--- config.mk ---
export PLATFORM = ihp-sg13g2
export DESIGN_NAME = traffic_phase_sched
export DESIGN_NICKNAME = d
export VERILOG_FILES = /design/src/rtl/traffic_phase_sched_pkg.sv /design/src/rtl/traffic_phase_sched_rr_phase_pick.sv /design/src/rtl/traffic_phase_sched.sv
export SDC_FILE = /design/constraint.sdc
export NUM_CORES = 1
export LEC_CHECK = 0
export ABC_AREA = 1
export BUFFER_PORTS_ARGS = -buffer_cell sg13g2_buf_2
export CAP_MARGIN = 30
export CORE_UTILIZATION = 60
export DETAILED_ROUTE_END_ITERATION = 10
export HOLD_SLACK_MARGIN = 0.06
export PLACE_DENSITY = 0.92
export SYNTH_ARGS = -nofsm -noshare
export SYNTH_HDL_FRONTEND = slang
export SYNTH_SLANG_ARGS = --single-unit
--- constraint.sdc ---
create_clock -name clk -period 2.6 [get_ports clk]
set_input_delay 0.26 -clock clk [delete_from_list [all_inputs] [get_ports clk]]
set_output_delay 0.26 -clock clk [all_outputs]
set_load 0.02 [all_outputs]
--- src/rtl/traffic_phase_sched_pkg.sv ---
// Shared definitions for the intersection green-phase scheduler:
// state encodings, light codes, approach indices and small helpers.
package traffic_phase_sched_pkg;

    // Controller states; the cycle is ALLRED -> GREEN -> YELLOW -> ALLRED.
    typedef enum logic [1:0] {
        S_ALLRED = 2'd0,
        S_GREEN  = 2'd1,
        S_YELLOW = 2'd2
    } state_t;

    // Light codes, one-hot {R,Y,G}.
    localparam logic [2:0] LIGHT_RED = 3'b100;
    localparam logic [2:0] LIGHT_YEL = 3'b010;
    localparam logic [2:0] LIGHT_GRN = 3'b001;

    // Approach indices; the search order wraps through these.
    localparam logic [1:0] DIR_NS = 2'd0;
    localparam logic [1:0] DIR_SN = 2'd1;
    localparam logic [1:0] DIR_EW = 2'd2;
    localparam logic [1:0] DIR_WE = 2'd3;

    localparam int NUM_DIRS = 4;

    // All four lights packed together, indexed by approach.
    typedef logic [NUM_DIRS-1:0][2:0] light_vec_t;

    // All approaches red except the chosen one, which shows the given code.
    function automatic light_vec_t single_light(input logic [1:0] dir,
                                                input logic [2:0] code);
        light_vec_t v;
        v      = {NUM_DIRS{LIGHT_RED}};
        v[dir] = code;
        return v;
    endfunction

    // Green length follows the vehicle count, bounded on both sides.
    function automatic logic [3:0] clamp_green(input logic [3:0] cnt,
                                               input logic [3:0] lo,
                                               input logic [3:0] hi);
        logic [3:0] r;
        if (cnt < lo) begin
            r = lo;
        end else if (cnt > hi) begin
            r = hi;
        end else begin
            r = cnt;
        end
        return r;
    endfunction

endpackage

--- src/rtl/traffic_phase_sched_rr_phase_pick.sv ---
// Combinational next-approach selector. Searches from the start index,
// wrapping: a starved approach wins outright, otherwise the largest count
// wins with ties going to the earliest in search order; with no traffic at
// all the start index itself is chosen.
module rr_phase_pick
    import traffic_phase_sched_pkg::*;
(
    input  logic [NUM_DIRS-1:0][3:0] counts,
    input  logic [NUM_DIRS-1:0]      starved,
    input  logic [1:0]               start,
    output logic [1:0]               sel
);

    // Walk the four approaches in round-robin order from the start index.
    always_comb begin
        logic [1:0] idx;
        logic       found;
        logic [1:0] starved_sel;
        logic [1:0] best_sel;
        logic [3:0] best_cnt;
        idx         = start;
        found       = 1'b0;
        starved_sel = start;
        best_sel    = start;
        best_cnt    = 4'd0;
        for (int k = 0; k < NUM_DIRS; k++) begin
            idx = start + 2'(k);
            if (!found && starved[idx]) begin
                found       = 1'b1;
                starved_sel = idx;
            end
            if (counts[idx] > best_cnt) begin
                best_sel = idx;
                best_cnt = counts[idx];
            end
        end
        sel = found ? starved_sel : best_sel;
    end

endmodule

--- src/rtl/traffic_phase_sched.sv ---
// Four-approach green-phase scheduler. One approach at a time gets a green
// whose length follows its waiting count, then fixed yellow and all-red
// clearance. Everything advances only on the 1 Hz tick enable.
module traffic_phase_sched
    import traffic_phase_sched_pkg::*;
#(
    parameter int MIN_GREEN = 3,
    parameter int MAX_GREEN = 15,
    parameter int YELLOW_T  = 2,
    parameter int ALLRED_T  = 1,
    parameter int MAX_WAIT  = 40
) (
    input  logic       clk,
    input  logic       rst_n,
    input  logic       tick,
    input  logic [3:0] count_ns_4b,
    input  logic [3:0] count_sn_4b,
    input  logic [3:0] count_ew_4b,
    input  logic [3:0] count_we_4b,
    output logic [2:0] light_ns,
    output logic [2:0] light_sn,
    output logic [2:0] light_ew,
    output logic [2:0] light_we,
    output logic [1:0] phase,
    output logic [3:0] time_left
);

    localparam logic [3:0] MIN_LEN    = 4'(MIN_GREEN);
    localparam logic [3:0] MAX_LEN    = 4'(MAX_GREEN);
    localparam logic [3:0] YEL_LEN    = 4'(YELLOW_T);
    localparam logic [3:0] AR_LEN     = 4'(ALLRED_T);
    localparam logic [5:0] WAIT_LIMIT = 6'(MAX_WAIT);
    localparam logic [5:0] WAIT_SAT   = 6'd63;

    state_t                   state;
    light_vec_t               lights;
    logic [5:0]               wait_cnt [NUM_DIRS];
    logic [NUM_DIRS-1:0][3:0] counts;
    logic [NUM_DIRS-1:0]      starved;
    logic [NUM_DIRS-1:0]      serving_green;
    logic [1:0]               search_start;
    logic [1:0]               pick_sel;
    logic [3:0]               green_len;
    logic                     select_now;

    assign counts       = {count_we_4b, count_ew_4b, count_sn_4b, count_ns_4b};
    assign search_start = phase + 2'd1;
    assign green_len    = clamp_green(counts[pick_sel], MIN_LEN, MAX_LEN);
    assign select_now   = tick && (state == S_ALLRED) && (time_left == 4'd1);

    assign light_ns = lights[DIR_NS];
    assign light_sn = lights[DIR_SN];
    assign light_ew = lights[DIR_EW];
    assign light_we = lights[DIR_WE];

    // Per-approach flags derived from the current registered state.
    always_comb begin
        starved       = '0;
        serving_green = '0;
        for (int i = 0; i < NUM_DIRS; i++) begin
            starved[i]       = (wait_cnt[i] >= WAIT_LIMIT);
            serving_green[i] = (state == S_GREEN) && (phase == 2'(i));
        end
    end

    rr_phase_pick u_pick (
        .counts  (counts),
        .starved (starved),
        .start   (search_start),
        .sel     (pick_sel)
    );

    // Phase sequencer: counts down each interval and moves on when it expires.
    always_ff @(posedge clk or negedge rst_n) begin
        if (!rst_n) begin
            state     <= S_ALLRED;
            time_left <= AR_LEN;
            phase     <= 2'd3;
            lights    <= {NUM_DIRS{LIGHT_RED}};
        end else if (tick) begin
            if (time_left == 4'd1) begin
                case (state)
                    S_ALLRED: begin
                        state     <= S_GREEN;
                        time_left <= green_len;
                        phase     <= pick_sel;
                        lights    <= single_light(pick_sel, LIGHT_GRN);
                    end
                    S_GREEN: begin
                        state     <= S_YELLOW;
                        time_left <= YEL_LEN;
                        lights    <= single_light(phase, LIGHT_YEL);
                    end
                    S_YELLOW: begin
                        state     <= S_ALLRED;
                        time_left <= AR_LEN;
                        lights    <= {NUM_DIRS{LIGHT_RED}};
                    end
                    default: begin
                        state     <= S_ALLRED;
                        time_left <= AR_LEN;
                        lights    <= {NUM_DIRS{LIGHT_RED}};
                    end
                endcase
            end else begin
                time_left <= time_left - 4'd1;
            end
        end
    end

    // Wait counters: reset on selection, otherwise grow while traffic waits.
    always_ff @(posedge clk or negedge rst_n) begin
        if (!rst_n) begin
            for (int i = 0; i < NUM_DIRS; i++) begin
                wait_cnt[i] <= '0;
            end
        end else if (tick) begin
            for (int i = 0; i < NUM_DIRS; i++) begin
                if (select_now && (pick_sel == 2'(i))) begin
                    wait_cnt[i] <= '0;
                end else if (!serving_green[i] && (counts[i] != 4'd0) &&
                             (wait_cnt[i] != WAIT_SAT)) begin
                    wait_cnt[i] <= wait_cnt[i] + 6'd1;
                end
            end
        end
    end

endmodule

* Word-level counts from Yosys, hierarchy flattened
Index checks and enable logic that the tools add are counted.
Storage, ports and cells: bits in registers 44, word-level logic and storage cells 147
Operators by class: add/subtract/negate cells 9, order comparisons 17, eq/ne operators 12, muxes and demuxes 49, bitwise gates (word level) 2, reduce and logical (&&, ||, !) cells 47
Operators by type and width (number):
- $mux 6 | 8
- $bmux 4 s2 | 5
- $mux 4 | 10
- $add 6x1->6 const B | 4
- $ge 6x6->1 const B | 4
- $ne 6x6->1 const B | 4
- $pmux 12 s2 | 1
- $logic_and 1x1->1 | 23
- $lt 2x3->1 const B | 6
- $reduce_bool 4->1 | 4
- $mux 2 | 7
- $demux 3 s2 | 2
- $gt 4x4->1 | 3
- $reduce_and 2->1 | 5
- $bmux 1 s2 | 4
- $eq 2x2->1 const B | 4
- $mux 1 | 8
- $not 4->4 | 2
- $pmux 4 s2 | 1
- $reduce_bool 2->1 | 4
- $logic_not 1->1 | 7
- $eq 2x1->1 const B | 3
- $logic_not 2->1 | 3
- $mux 3 | 2
- 9 further kinds | 12

* Depth between registers and ports, before layout
Gate-level depths: netlist of the first run.
depth after elaboration 20, mapped depth 33

* Cells and area by module
Synthesis of the first run repeated with hierarchy kept, for this count alone.
Second synthesis, totals: cells, all modules 535, area total of the unflattened synthesis 6330.4 µm²
By module, submodules not included:
- traffic_phase_sched | times used 1, cells an instance 336, area each 4681.2 µm²
- rr_phase_pick | times used 1, cells an instance 199, area each 1649.3 µm²

* Worst setup path before layout of the first run
Ideal clock, no wire load.
path type flip-flop to flip-flop, from register phase[0], to register time_left[1], library setup time 0.119 ns, data arrival time 2.094 ns, data required time 2.481 ns, path slack 0.387 ns, stages on the path, launching flop included 32, buffers on the path 3, period minus slack after synthesis 2.213 ns, path through dfrbpq_1 -> buf_16 -> xnor2_1 -> buf_8 -> nand2_1 -> nand2_1 -> nand2_1 -> nand2_1 -> nand3_1 -> buf_4 -> nand2_2 -> nand2_2 -> nand2_2 -> nand2_1 -> nand3_1 -> nand3_1 -> nand2_2 -> nand2_2 -> nand3_1 -> nand3_1 -> nand2_2 -> nand2_2 -> nand2_2 -> nand2_2 -> nor2_2 -> nand2_2 -> nand2_1 -> nor2_2 -> nand2_2 -> nand2_2 -> nand2_2 -> nand2_2
On the way: cells in the longest elaborated chain, start to end 20
RTL lines:
- start: declaration | RTL line traffic_phase_sched.sv:24 | output logic [1:0] phase,
- start signal: assignment | RTL line traffic_phase_sched.sv:86 | phase <= pick_sel;
- $add 2x1->2 (*) | RTL line traffic_phase_sched.sv:47 | assign search_start = phase + 2'd1;
- parallel branches: the longest is 12 deep, another holds $gt 4x1->1
- $mux 2 (*) | RTL line traffic_phase_sched_rr_phase_pick.sv:37 | sel = found ? starved_sel : best_sel;
- $bmux 4 s2 (*) | RTL line traffic_phase_sched.sv:48 | assign green_len = clamp_green(counts[pick_sel], MIN_LEN, MAX_LEN);
- $mux 4 (implied by the code) (*) | RTL line traffic_phase_sched.sv:48
- $lt 4x2->1 | RTL line traffic_phase_sched_pkg.sv:42 | if (cnt < lo) begin
- $mux 4 (*) | RTL line traffic_phase_sched_pkg.sv:42
- $pmux 4 s2 (*) | RTL line traffic_phase_sched.sv:82 | case (state)
- $mux 4 (*) | RTL line traffic_phase_sched.sv:81 | if (time_left == 4'd1) begin
- end signal: assignment | RTL line traffic_phase_sched.sv:85 | time_left <= green_len;
- end signal: assignment | RTL line traffic_phase_sched.sv:106 | time_left <= time_left - 4'd1;
- end: declaration | RTL line traffic_phase_sched.sv:25 | output logic [3:0] time_left
Every way passes the cells marked *. The select of a mux whose other input is x is not followed. A chain may end at the register's enable or synchronous reset.

* Worst setup path after layout of the first run
Same ends and word-level chain as after synthesis.

==> impl_metrics.yaml, run 1 <==
outcome:
  status: "finished, final reports clean"
floorplanning:
  fp.dieH_um: 134.4
  coreArea_um2: 9344
  start_util: 0.6342
  nWellTaps: 0
  ios: 37
  die_w_um: 134.4
  dieArea_um2: 18060
  row_count: 25
route:
  routedWlPerCell_um: 21.04
  viasPerCell: 5.946
  dr.pass1.iters: 4
  num_vias: 3330
  routed_wl_um: 11780
  drtIter0Drc: 289
  drc: 0
  ant_nets: 0
sta:
  fin_setup_tns_ns: 0
  drv_fanout: 0
  skew_ns: 0.004421
  rsz0062_at_grt: "yes"
  maxSlewViolCount: 0
  max_slew_margin: 0.8700
  post-route-period-util: 0.9770
  post-route-min-period_ns: 2.540
  worstMarginPinSlew_ns: 0.3260
  setup_viol: 0
  hold_viol_final: 0
  fmax_mhz: 393.7
critical_path:
  critPathLaunchType: "flop"
  startpoint: "phase[0]"
  crit_arrival_ns: 2.66
  crit_slowest_cell: "dfrbpq_2"
  reg2reg_from: "phase[0]"
  required_ns: 2.72
  critPathMaxFanout: 6
  r2r_setup_slack_ns: 0.06
  reg2regPathDepth: 30
  worstSetupEndpoint: "time_left[1]"
  cp_common_cell: "nand2_2"
  path_class: "reg -> reg"
  r2r_end: "time_left[1]"
  cp-end-kind: "flop"
  worst_path_largest_cell_delay_ns: 0.24
global_route:
  grtUsageTotal: 0.08938
  grt_pass1_vias: 3103
  gr-total-overflow: 0
  grt_pass1_wl_um: 18440
  grt_start_max_net_pins: 9
  antenna_found_initial: 0
final_layout:
  fin_nets: 577
  layout-drive-gt1-share: 0.1911
  final_area_um2: 6517
  areaGrowthSynthToFinish_pct: 9.982
  fin_util: 0.6975
  antenna_cells: 0
clock_network:
  h-tree-depth: 3
  clock_path_buffers: 2
  clk_pin_slew_ns: 0.05
  cts_tree: "done"
  cts_buffers: 9
  hold_buffers: 0
  clk_latency_ns: 0.24
  cts_num_sinks: 44
  clockRootBuffer: "buf_4"
flow_run:
  maxCapViolCount: 0
yosys:
  synth_seq_cells: 44
  avgSynthCellArea_um2: 12.14
  synth_area_um2: 5926
  yosys_warnings: 1
  synth_nets: 507
  seq_area_frac_synth: 0.3638
  yosysUniqueCellTypes: 33
  syn-instance-count: 488
place:
  dp_hpwl_um: 9387
  place_congestion: 0.4781
  io_buffers: 36
  dpl_cell_area_um2: 6202
min_path:
  min_path_type: "in -> async"
cell usage in the layout (no fill, tap or decap), types with 11 or more instances in the layout:
cell and count:
o21ai_1 24, nor3_1 25, nand2_2 34, nand3_1 32, nand2_1 115, a21oi_1 18, dfrbpq_1 43, inv_1 75
buf_1 27, nor2_2 11, nor2b_1 13, nor2_1 41, buf_2 43
cell usage after synthesis (all sizes together):
library cell / number / area share
buf: 12 / 0.034
nor2: 52 / 0.070
and2: 1 / 0.0015
a21oi: 19 / 0.030
nand2: 149 / 0.20
and3: 2 / 0.0043
a21o: 6 / 0.013
o21ai: 24 / 0.037
nor3: 25 / 0.038
nand3: 32 / 0.049
dfrbpq: 44 / 0.36
or2: 2 / 0.0031
nor2b: 13 / 0.020
nand4: 2 / 0.0037
mux2: 4 / 0.012
nand3b: 3 / 0.0064
a221oi: 1 / 0.0024
xnor2: 4 / 0.0098
inv: 77 / 0.075
a22oi: 4 / 0.0073
xor2: 2 / 0.0049
nand2b: 6 / 0.010
nor4: 4 / 0.0073
area by class of cell:
type / count / area (um^2)
clock buffers: 9 / 130.6
clock inverters: 4 / 21.77
fillers: 462 / 2827
inverters: 77 / 444.5
multi-input cells: 355 / 3163
flip-flops and latches: 44 / 2157
repair buffers: 71 / 600.6
metal layers:
| layer | wire length [um] | GRT usage | vias up |
|---|---|---|---|
| Metal5 | 0 | 0 | - |
| Metal4 | 696 | 0 | 2 |
| Metal3 | 4932 | 0.1360 | 153 |
| Metal2 | 6153 | 0.2329 | 1466 |
| Metal1 | - | - | 1709 |
how the worst min path moves through the flow:
stage / startpoint / end / slack [ns]
after floorplan: wait_cnt[14] / wait_cnt[14] / 0.27
after global placement: wait_cnt[14] / wait_cnt[14] / 0.28
after detailed placement: wait_cnt[14] / wait_cnt[14] / 0.28
after CTS: rst_n / wait_cnt[16] / 0.22
after global routing: rst_n / wait_cnt[16] / 0.20
final: rst_n / wait_cnt[16] / 0.22
cell families (layout without fill, tap and decap cells):
family,count (synthesis),after routing,synth area share
flops,44,44,0.3638
simple gates,291,291,0.4106
mux,4,4,0.01225
compound gates,54,54,0.08938
buf+inv,89,161,0.1093
xor+xnor,6,6,0.01470
sequential cells by signal, indices dropped and copies added (netlist names):
| signal | count |
|---|---|
| light_sn | 3 |
| phase | 2 |
| light_ns | 3 |
| wait_cnt | 24 |
| light_we | 3 |
| light_ew | 3 |
| time_left | 4 |
| state | 2 |
timing repair:
item	CTS	global route
setup buffers	3	11
cloned	0	0
resized for setup	1	17
endpoints found under the setup margin	13	35
pin swaps	1	16
worst max-delay path, delay by kind of cell, from the launching register on:
family	cells	cell delay, ns
compound gates	1	0.05
buf+inv	4	0.37
flops	1	0.24
simple gates	25	1.77
metrics by stage:
stage / std cells / worst slack [ns] / hold slack [ns]
floorplan: 488 / 0.3870 / 0.2702
global placement: 533 / 0.1142 / 0.2783
detailed placement: 533 / -0.04071 / 0.2837
CTS: 549 / 0.01113 / 0.2191
global route: 560 / -0.1457 / 0.2047
finish: 560 / 0.05990 / 0.2245
Power of run 1 is left out: the tool's default activity adds up to more than one toggle a clock period on the data nets, which glitch-free logic cannot reach.
==> run 2, diff against run 1 <==
- ABC_AREA: 1 -> 0
- PLACE_DENSITY: 0.92 -> 0.91
==> run 2 against run 1 <==
Compared with the run above:
- the flow now finishes with violations (setup timing)
- non-clock buffer count grew 32
- via count grew 7.0%
- core utilization shrank 0.39 points
- largest cell class unchanged
==> impl_metrics.yaml, run 2 <==
clock_network:
  cts_buffers: 9
  cts_tree: "done"
  clockRootBuffer: "buf_4"
  clk_latency_ns: 0.23
  cts_num_sinks: 44
  clk_pin_slew_ns: 0.05
  h-tree-depth: 3
  hold_buffers: 0
  clock_path_buffers: 2
yosys:
  synth_top_cell_by_area: "dfrbpq_1"
  yosys.cell_count.top_type: "nor2_1"
  ys_dominant_reg_cell: "dfrbpq_1"
  avgSynthCellArea_um2: 14.74
  synth_nets: 472
  synth_area_leaders: "dfrbpq_1, mux4_1, mux2_1"
  syn-instance-count: 453
  yosysUniqueCellTypes: 35
  synth_seq_cells: 44
  seq_area_frac_synth: 0.3229
  yosys_warnings: 1
  synthTopCellsByCount: "nor2_1, dfrbpq_1, o21ai_1"
  synth_area_um2: 6675
  netlist.area_leader.share: 0.3229
critical_path:
  crit_arrival_ns: 2.74
  worst_path_largest_cell_delay_ns: 0.26
  path_class: "reg -> reg"
  cp_common_cell: "buf_2"
  reg2regPathDepth: 18
  critPathLaunchType: "flop"
  critPathMaxFanout: 8
  path_cells: "mux2_1, mux2_1, o21ai_1, buf_2, and4_1, nor4_2, or2_1, a221oi_1, a221oi_1, buf_1, buf_1, o21ai_1, nand3_1, buf_2, buf_2, nand3_1, buf_4, nor2b_1"
  cp-end-kind: "flop"
  crit_slowest_cell: "dfrbpq_2"
  required_ns: 2.70
global_route:
  antenna_found_initial: 0
  grt_start_max_net_pins: 9
  grt_pass1_wl_um: 21740
  grtUsageTotal: 0.09428
  gr-total-overflow: 0
  grt_pass1_vias: 3470
sta:
  worstMarginPinSlew_ns: 0.3719
  post-route-min-period_ns: 2.639
  maxSlewViolCount: 0
  rsz0062_at_grt: "yes"
  post-route-period-util: 1.015
  drv_fanout: 0
  setup_ws_ns: -0.03866
  hold_slack_ns: 0.2398
  hold_viol_final: 0
  fmax_mhz: 379.0
  setup_viol: 17
  max_slew_margin: 0.8517
  skew_ns: 0.006829
route:
  ant_nets: 0
  num_vias: 3562
  drc: 0
  viasPerCell: 6.683
  routedWlPerCell_um: 25.58
  dr.pass1.iters: 5
  routed_wl_um: 13630
  drtIter0Drc: 326
flow_run:
  maxCapViolCount: 0
final_layout:
  antenna_cells: 0
  areaGrowthSynthToFinish_pct: 11.47
  instances_no_fill: 533
  n_fill_cell: 494
  top_regs: "wait_cnt x24, time_left x4"
  layout-drive-gt1-share: 0.1501
  largest_reg_flops: 24
  regMostFlops: "wait_cnt"
  fin_nets: 550
  final_common_cell: "buf_1"
  final_cell_mix: "buf_1, buf_2, nor2_1, dfrbpq_1, o21ai_1"
  final_area_um2: 7441
floorplanning:
  ios: 37
  fp.dieH_um: 140.5
  die_w_um: 140.5
  dieArea_um2: 19730
  nWellTaps: 0
  start_util: 0.6222
  row_count: 27
  coreArea_um2: 10730
min_path:
  min_path_type: "in -> async"
place:
  io_buffers: 36
  dpl_cell_area_um2: 7044
  dp.cells: 501
  place_congestion: 0.4881
  dp_hpwl_um: 10320
outcome:
  status: "complete, but fails checks"
  violations: "setup timing"
pwr:
  power.density_nw_per_um2: 572.2
  ir_worst_vdd_uv: 6672
  p_leak_nw: 251.2
[run 2: cell types whose count changed after synthesis, sizes merged, moves of 8 or more]
| cell | previous run | this run |
|---|---|---|
| a21o | 6 | 16 |
| a221oi | 1 | 10 |
| and2 | 1 | 19 |
| buf | 12 | 36 |
| inv | 77 | 29 |
| mux2 | 4 | 27 |
| mux4 | 0 | 14 |
| nand2 | 149 | 24 |
| nand2b | 6 | 14 |
| nand3 | 32 | 20 |
| nor2b | 13 | 22 |
| nor3 | 25 | 11 |
| o21ai | 24 | 33 |
| xnor2 | 4 | 15 |
[run 2: cell type report]
| type | count | area [um^2] | share of cell area |
|---|---|---|---|
| multi-input combinational | 344 | 4099 | 0.5508 |
| inverter | 29 | 165.1 | 0.02219 |
| clock inverter | 4 | 21.77 | 0.002926 |
| sequential | 44 | 2159 | 0.2902 |
| clock buffer | 9 | 130.6 | 0.01756 |
| timing repair buffer | 103 | 865.5 | 0.1163 |
[run 2: critical path, delay by kind of cell, from the launching register on]
family                 cells  cell delay [ns]
buffers and inverters      6             0.66
multiplexers               2             0.33
flip-flops                 1             0.26
AND/OR/NAND/NOR            6             0.69
AO/OA/AOI/OAI              4             0.59
[run 2: power breakdown]
group,internal (mW),switching (mW)
Combinational,1.26,1.17
Sequential,1.35,0.197
Clock,0.132,0.148
Total,2.74,1.52
[run 2: kinds of logic after synthesis]
group / Yosys count / synth area share
flip-flops: 44 / 0.3229
AO/OA/AOI/OAI: 85 / 0.1340
multiplexers: 41 / 0.1533
XOR/XNOR: 24 / 0.05219
buffers and inverters: 65 / 0.07366
AND/OR/NAND/NOR: 194 / 0.2639
[run 2: path summary, 6_finish.rpt]
| check | to | slack [ns] | from |
|---|---|---|---|
| min | wait_cnt[8] | 0.24 | rst_n |
| max reg2reg | wait_cnt[18] | -0.04 | phase[1] |
| min reg2reg | light_ns[0] | 0.30 | light_ns[0] |
| min in group clk | time_left[1] | 0.26 | tick |
| max | wait_cnt[18] | -0.04 | phase[1] |
| max in group asynchronous | wait_cnt[22] | 1.60 | rst_n |
[run 2: what timing repair did]
| item | 4_1_cts | 5_1_grt |
|---|---|---|
| pin swaps | 3 | 18 |
| endpoints found under the setup margin | 31 | 37 |
| setup buffers | 2 | 17 |
| resized for setup | 4 | 19 |
[run 2: per-layer routing]
metal | vias up | share of wire | wire length (um) | global-route usage
Metal1 | 1773 | - | - | -
Metal2 | 1650 | 0.51 | 7017 | 0.2456
Metal3 | 139 | 0.43 | 5917 | 0.1413
Metal4 | 0 | 0.051 | 698 | 0.003067
Metal5 | - | 0 | 0 | 0
[run 2: through the flow]
stage	TNS [ns]	power, mW	utilization	setup slack (ns)
4_1_cts	0	4.064	0.6738	0.001406
3_5_place_dp	-1.040	3.763	0.6565	-0.1041
2_1_floorplan	0	3.275	-	0.06133
6_report	-0.4090	4.258	0.6936	-0.03866
3_3_place_gp	0	3.662	0.6565	0.02324
5_1_grt	-4.851	4.506	0.6936	-0.1820
Note: power is estimated with default switching activity, not from simulation.
==> run 3, diff against run 2 <==
- CORE_ASPECT_RATIO: not set -> 0.9
- RECOVER_POWER: not set -> 50
==> run 3 against run 2 <==
Compared with the run above:
- combinational power about the same
- total power is essentially flat
- the flow still finishes with violations (setup timing)
- clock power about the same
- setup slack improved by 0.036 ns
==> impl_metrics.yaml, run 3 (synthesis gave the netlist of run 2 again) <==
outcome:
  status: "complete, but fails checks"
  violations: "setup timing"
sta:
  fmax_mhz: 384.2
  setup_ws_ns: -0.003128
  post-route-min-period_ns: 2.603
  rsz0062_at_grt: "yes"
  post-route-period-util: 1.001
  max_slew_margin: 0.8375
  fin_setup_tns_ns: -0.003128
  worstMarginPinSlew_ns: 0.4074
  drv_fanout: 0
  skew_ns: 0.006511
  hold_viol_final: 0
  setup_viol: 1
  maxSlewViolCount: 0
critical_path:
  r2r_end: "time_left[0]"
  required_ns: 2.68
  crit_arrival_ns: 2.68
  crit_slowest_cell: "nor4_1"
  path_class: "reg -> reg"
  critPathMaxFanout: 8
  cp_common_cell: "o21ai_1"
  critPathLaunchType: "flop"
  reg2reg_from: "phase[1]"
  r2r_setup_slack_ns: -0.003
  cp-end-kind: "flop"
  critPathBufInv: 2
  reg2regPathDepth: 14
  path_cells: "mux2_1, mux2_1, o21ai_1, a21oi_1, nor4_1, nor3_2, buf_1, nor3_2, o21ai_1, o21ai_1, xnor2_1, buf_8, mux4_1, a221oi_1"
  path_delay_family: "compound AO/OA/AOI/OAI gates"
  worst_path_largest_cell_delay_ns: 0.27
min_path:
  hold_start: "tick"
  min_path_type: "in -> reg"
  hold_path_depth: 3
  whs_endpoint: "time_left[1]"
route:
  drc: 0
  dr.pass1.iters: 4
  wl_metal2_um: 6653
  ant_nets: 0
  wl_metal4_um: 931
  routed_wl_um: 13250
  routedWlPerCell_um: 25.15
  wl_metal3_um: 5649
  num_vias: 3584
  viasPerCell: 6.801
  drtIter0Drc: 302
pwr:
  total_power_mw: 4.256
  p_leak_nw: 265.3
  power.density_nw_per_um2: 577.4
  ir_worst_vdd_uv: 5591
floorplanning:
  fp.dieH_um: 135.1
  nWellTaps: 0
  row_count: 26
  die_w_um: 146.2
  ios: 37
  dieArea_um2: 19740
  start_util: 0.6126
  coreArea_um2: 10900
global_route:
  grt_start_max_net_pins: 9
  grtUsageTotal: 0.09262
  antenna_found_initial: 0
  grt_pass1_vias: 3495
  gr-total-overflow: 0
  grt_pass1_wl_um: 21510
clock_network:
  cts_buffers: 9
  cts_tree: "done"
  h-tree-depth: 3
  clk_latency_ns: 0.23
  hold_buffers: 0
  clockRootBuffer: "buf_4"
  clk_pin_slew_ns: 0.05
  clock_path_buffers: 2
  cts_num_sinks: 44
place:
  io_buffers: 36
  place_congestion: 0.4662
  dpl_cell_area_um2: 7096
  dp_hpwl_um: 10410
final_layout:
  antenna_cells: 0
  final_area_um2: 7372
  fin_nets: 544
  n_fill_cell: 531
  layout-drive-gt1-share: 0.1423
  areaGrowthSynthToFinish_pct: 10.44
  largest_reg_flops: 24
  final_cell_mix: "nor2_1, buf_2, buf_1"
  regMostFlops: "wait_cnt"
  final_common_cell: "nor2_1"
  top_regs: "wait_cnt x24, time_left x4"
flow_run:
  maxCapViolCount: 0
run 3: layout make-up:
type                    count  area [um^2]  area share
inverters                  29        165.1     0.02240
multi-input cells         344         4053      0.5498
clock buffers               9        130.6     0.01772
clock inverters             4        21.77    0.002953
flip-flops and latches     44         2159      0.2929
repair buffers             97        841.9      0.1142
run 3: worst max-delay path by stage:
stage                               from  slack (ns)           end  depth (start not counted)
after floorplan           count_ns_4b[2]        0.06  time_left[1]                         13
after global placement          phase[1]        0.06   light_we[0]                         15
after detailed placement        phase[1]       -0.04  time_left[0]                         14
after CTS                       phase[1]       0.008  time_left[0]                         14
after global routing            phase[1]       -0.12  time_left[0]                         14
final                           phase[1]      -0.003  time_left[0]                         14
run 3: power breakdown:
group / internal, mW / switching, mW
Sequential: 1.35 / 0.192
Combinational: 1.27 / 1.16
Clock: 0.132 / 0.151
Total: 2.75 / 1.50
run 3: metrics by stage:
step	utilization	worst slack (ns)	instances	hold WS, ns
6_report	0.6765	-0.003128	527	0.2675
5_1_grt	0.6765	-0.1169	527	0.2650
4_1_cts	0.6653	0.007832	517	0.2531
3_5_place_dp	0.6512	-0.03876	504	0.2933
3_3_place_gp	0.6512	0.06375	504	0.2863
2_1_floorplan	-	0.06133	453	0.2713
run 3: routing by layer:
| metal | share of wire | global-route usage | up-vias |
|---|---|---|---|
| Metal1 | - | - | 1761 |
| Metal4 | 0.070 | 0.003143 | 3 |
| Metal5 | 0.0014 | 0 | - |
| Metal2 | 0.50 | 0.2454 | 1628 |
| Metal3 | 0.43 | 0.1376 | 192 |
run 3: tightest hold or removal path, delay by kind of cell:
family,cells,cell delay (ns)
buffers and inverters,1,0.09
AOI/OAI and AO/OA,2,0.11
run 3: timing repair:
action,4_1_cts,5_1_grt
pin swaps,0,8
resized for setup,1,12
setup endpoints to repair,14,37
setup buffers,0,10
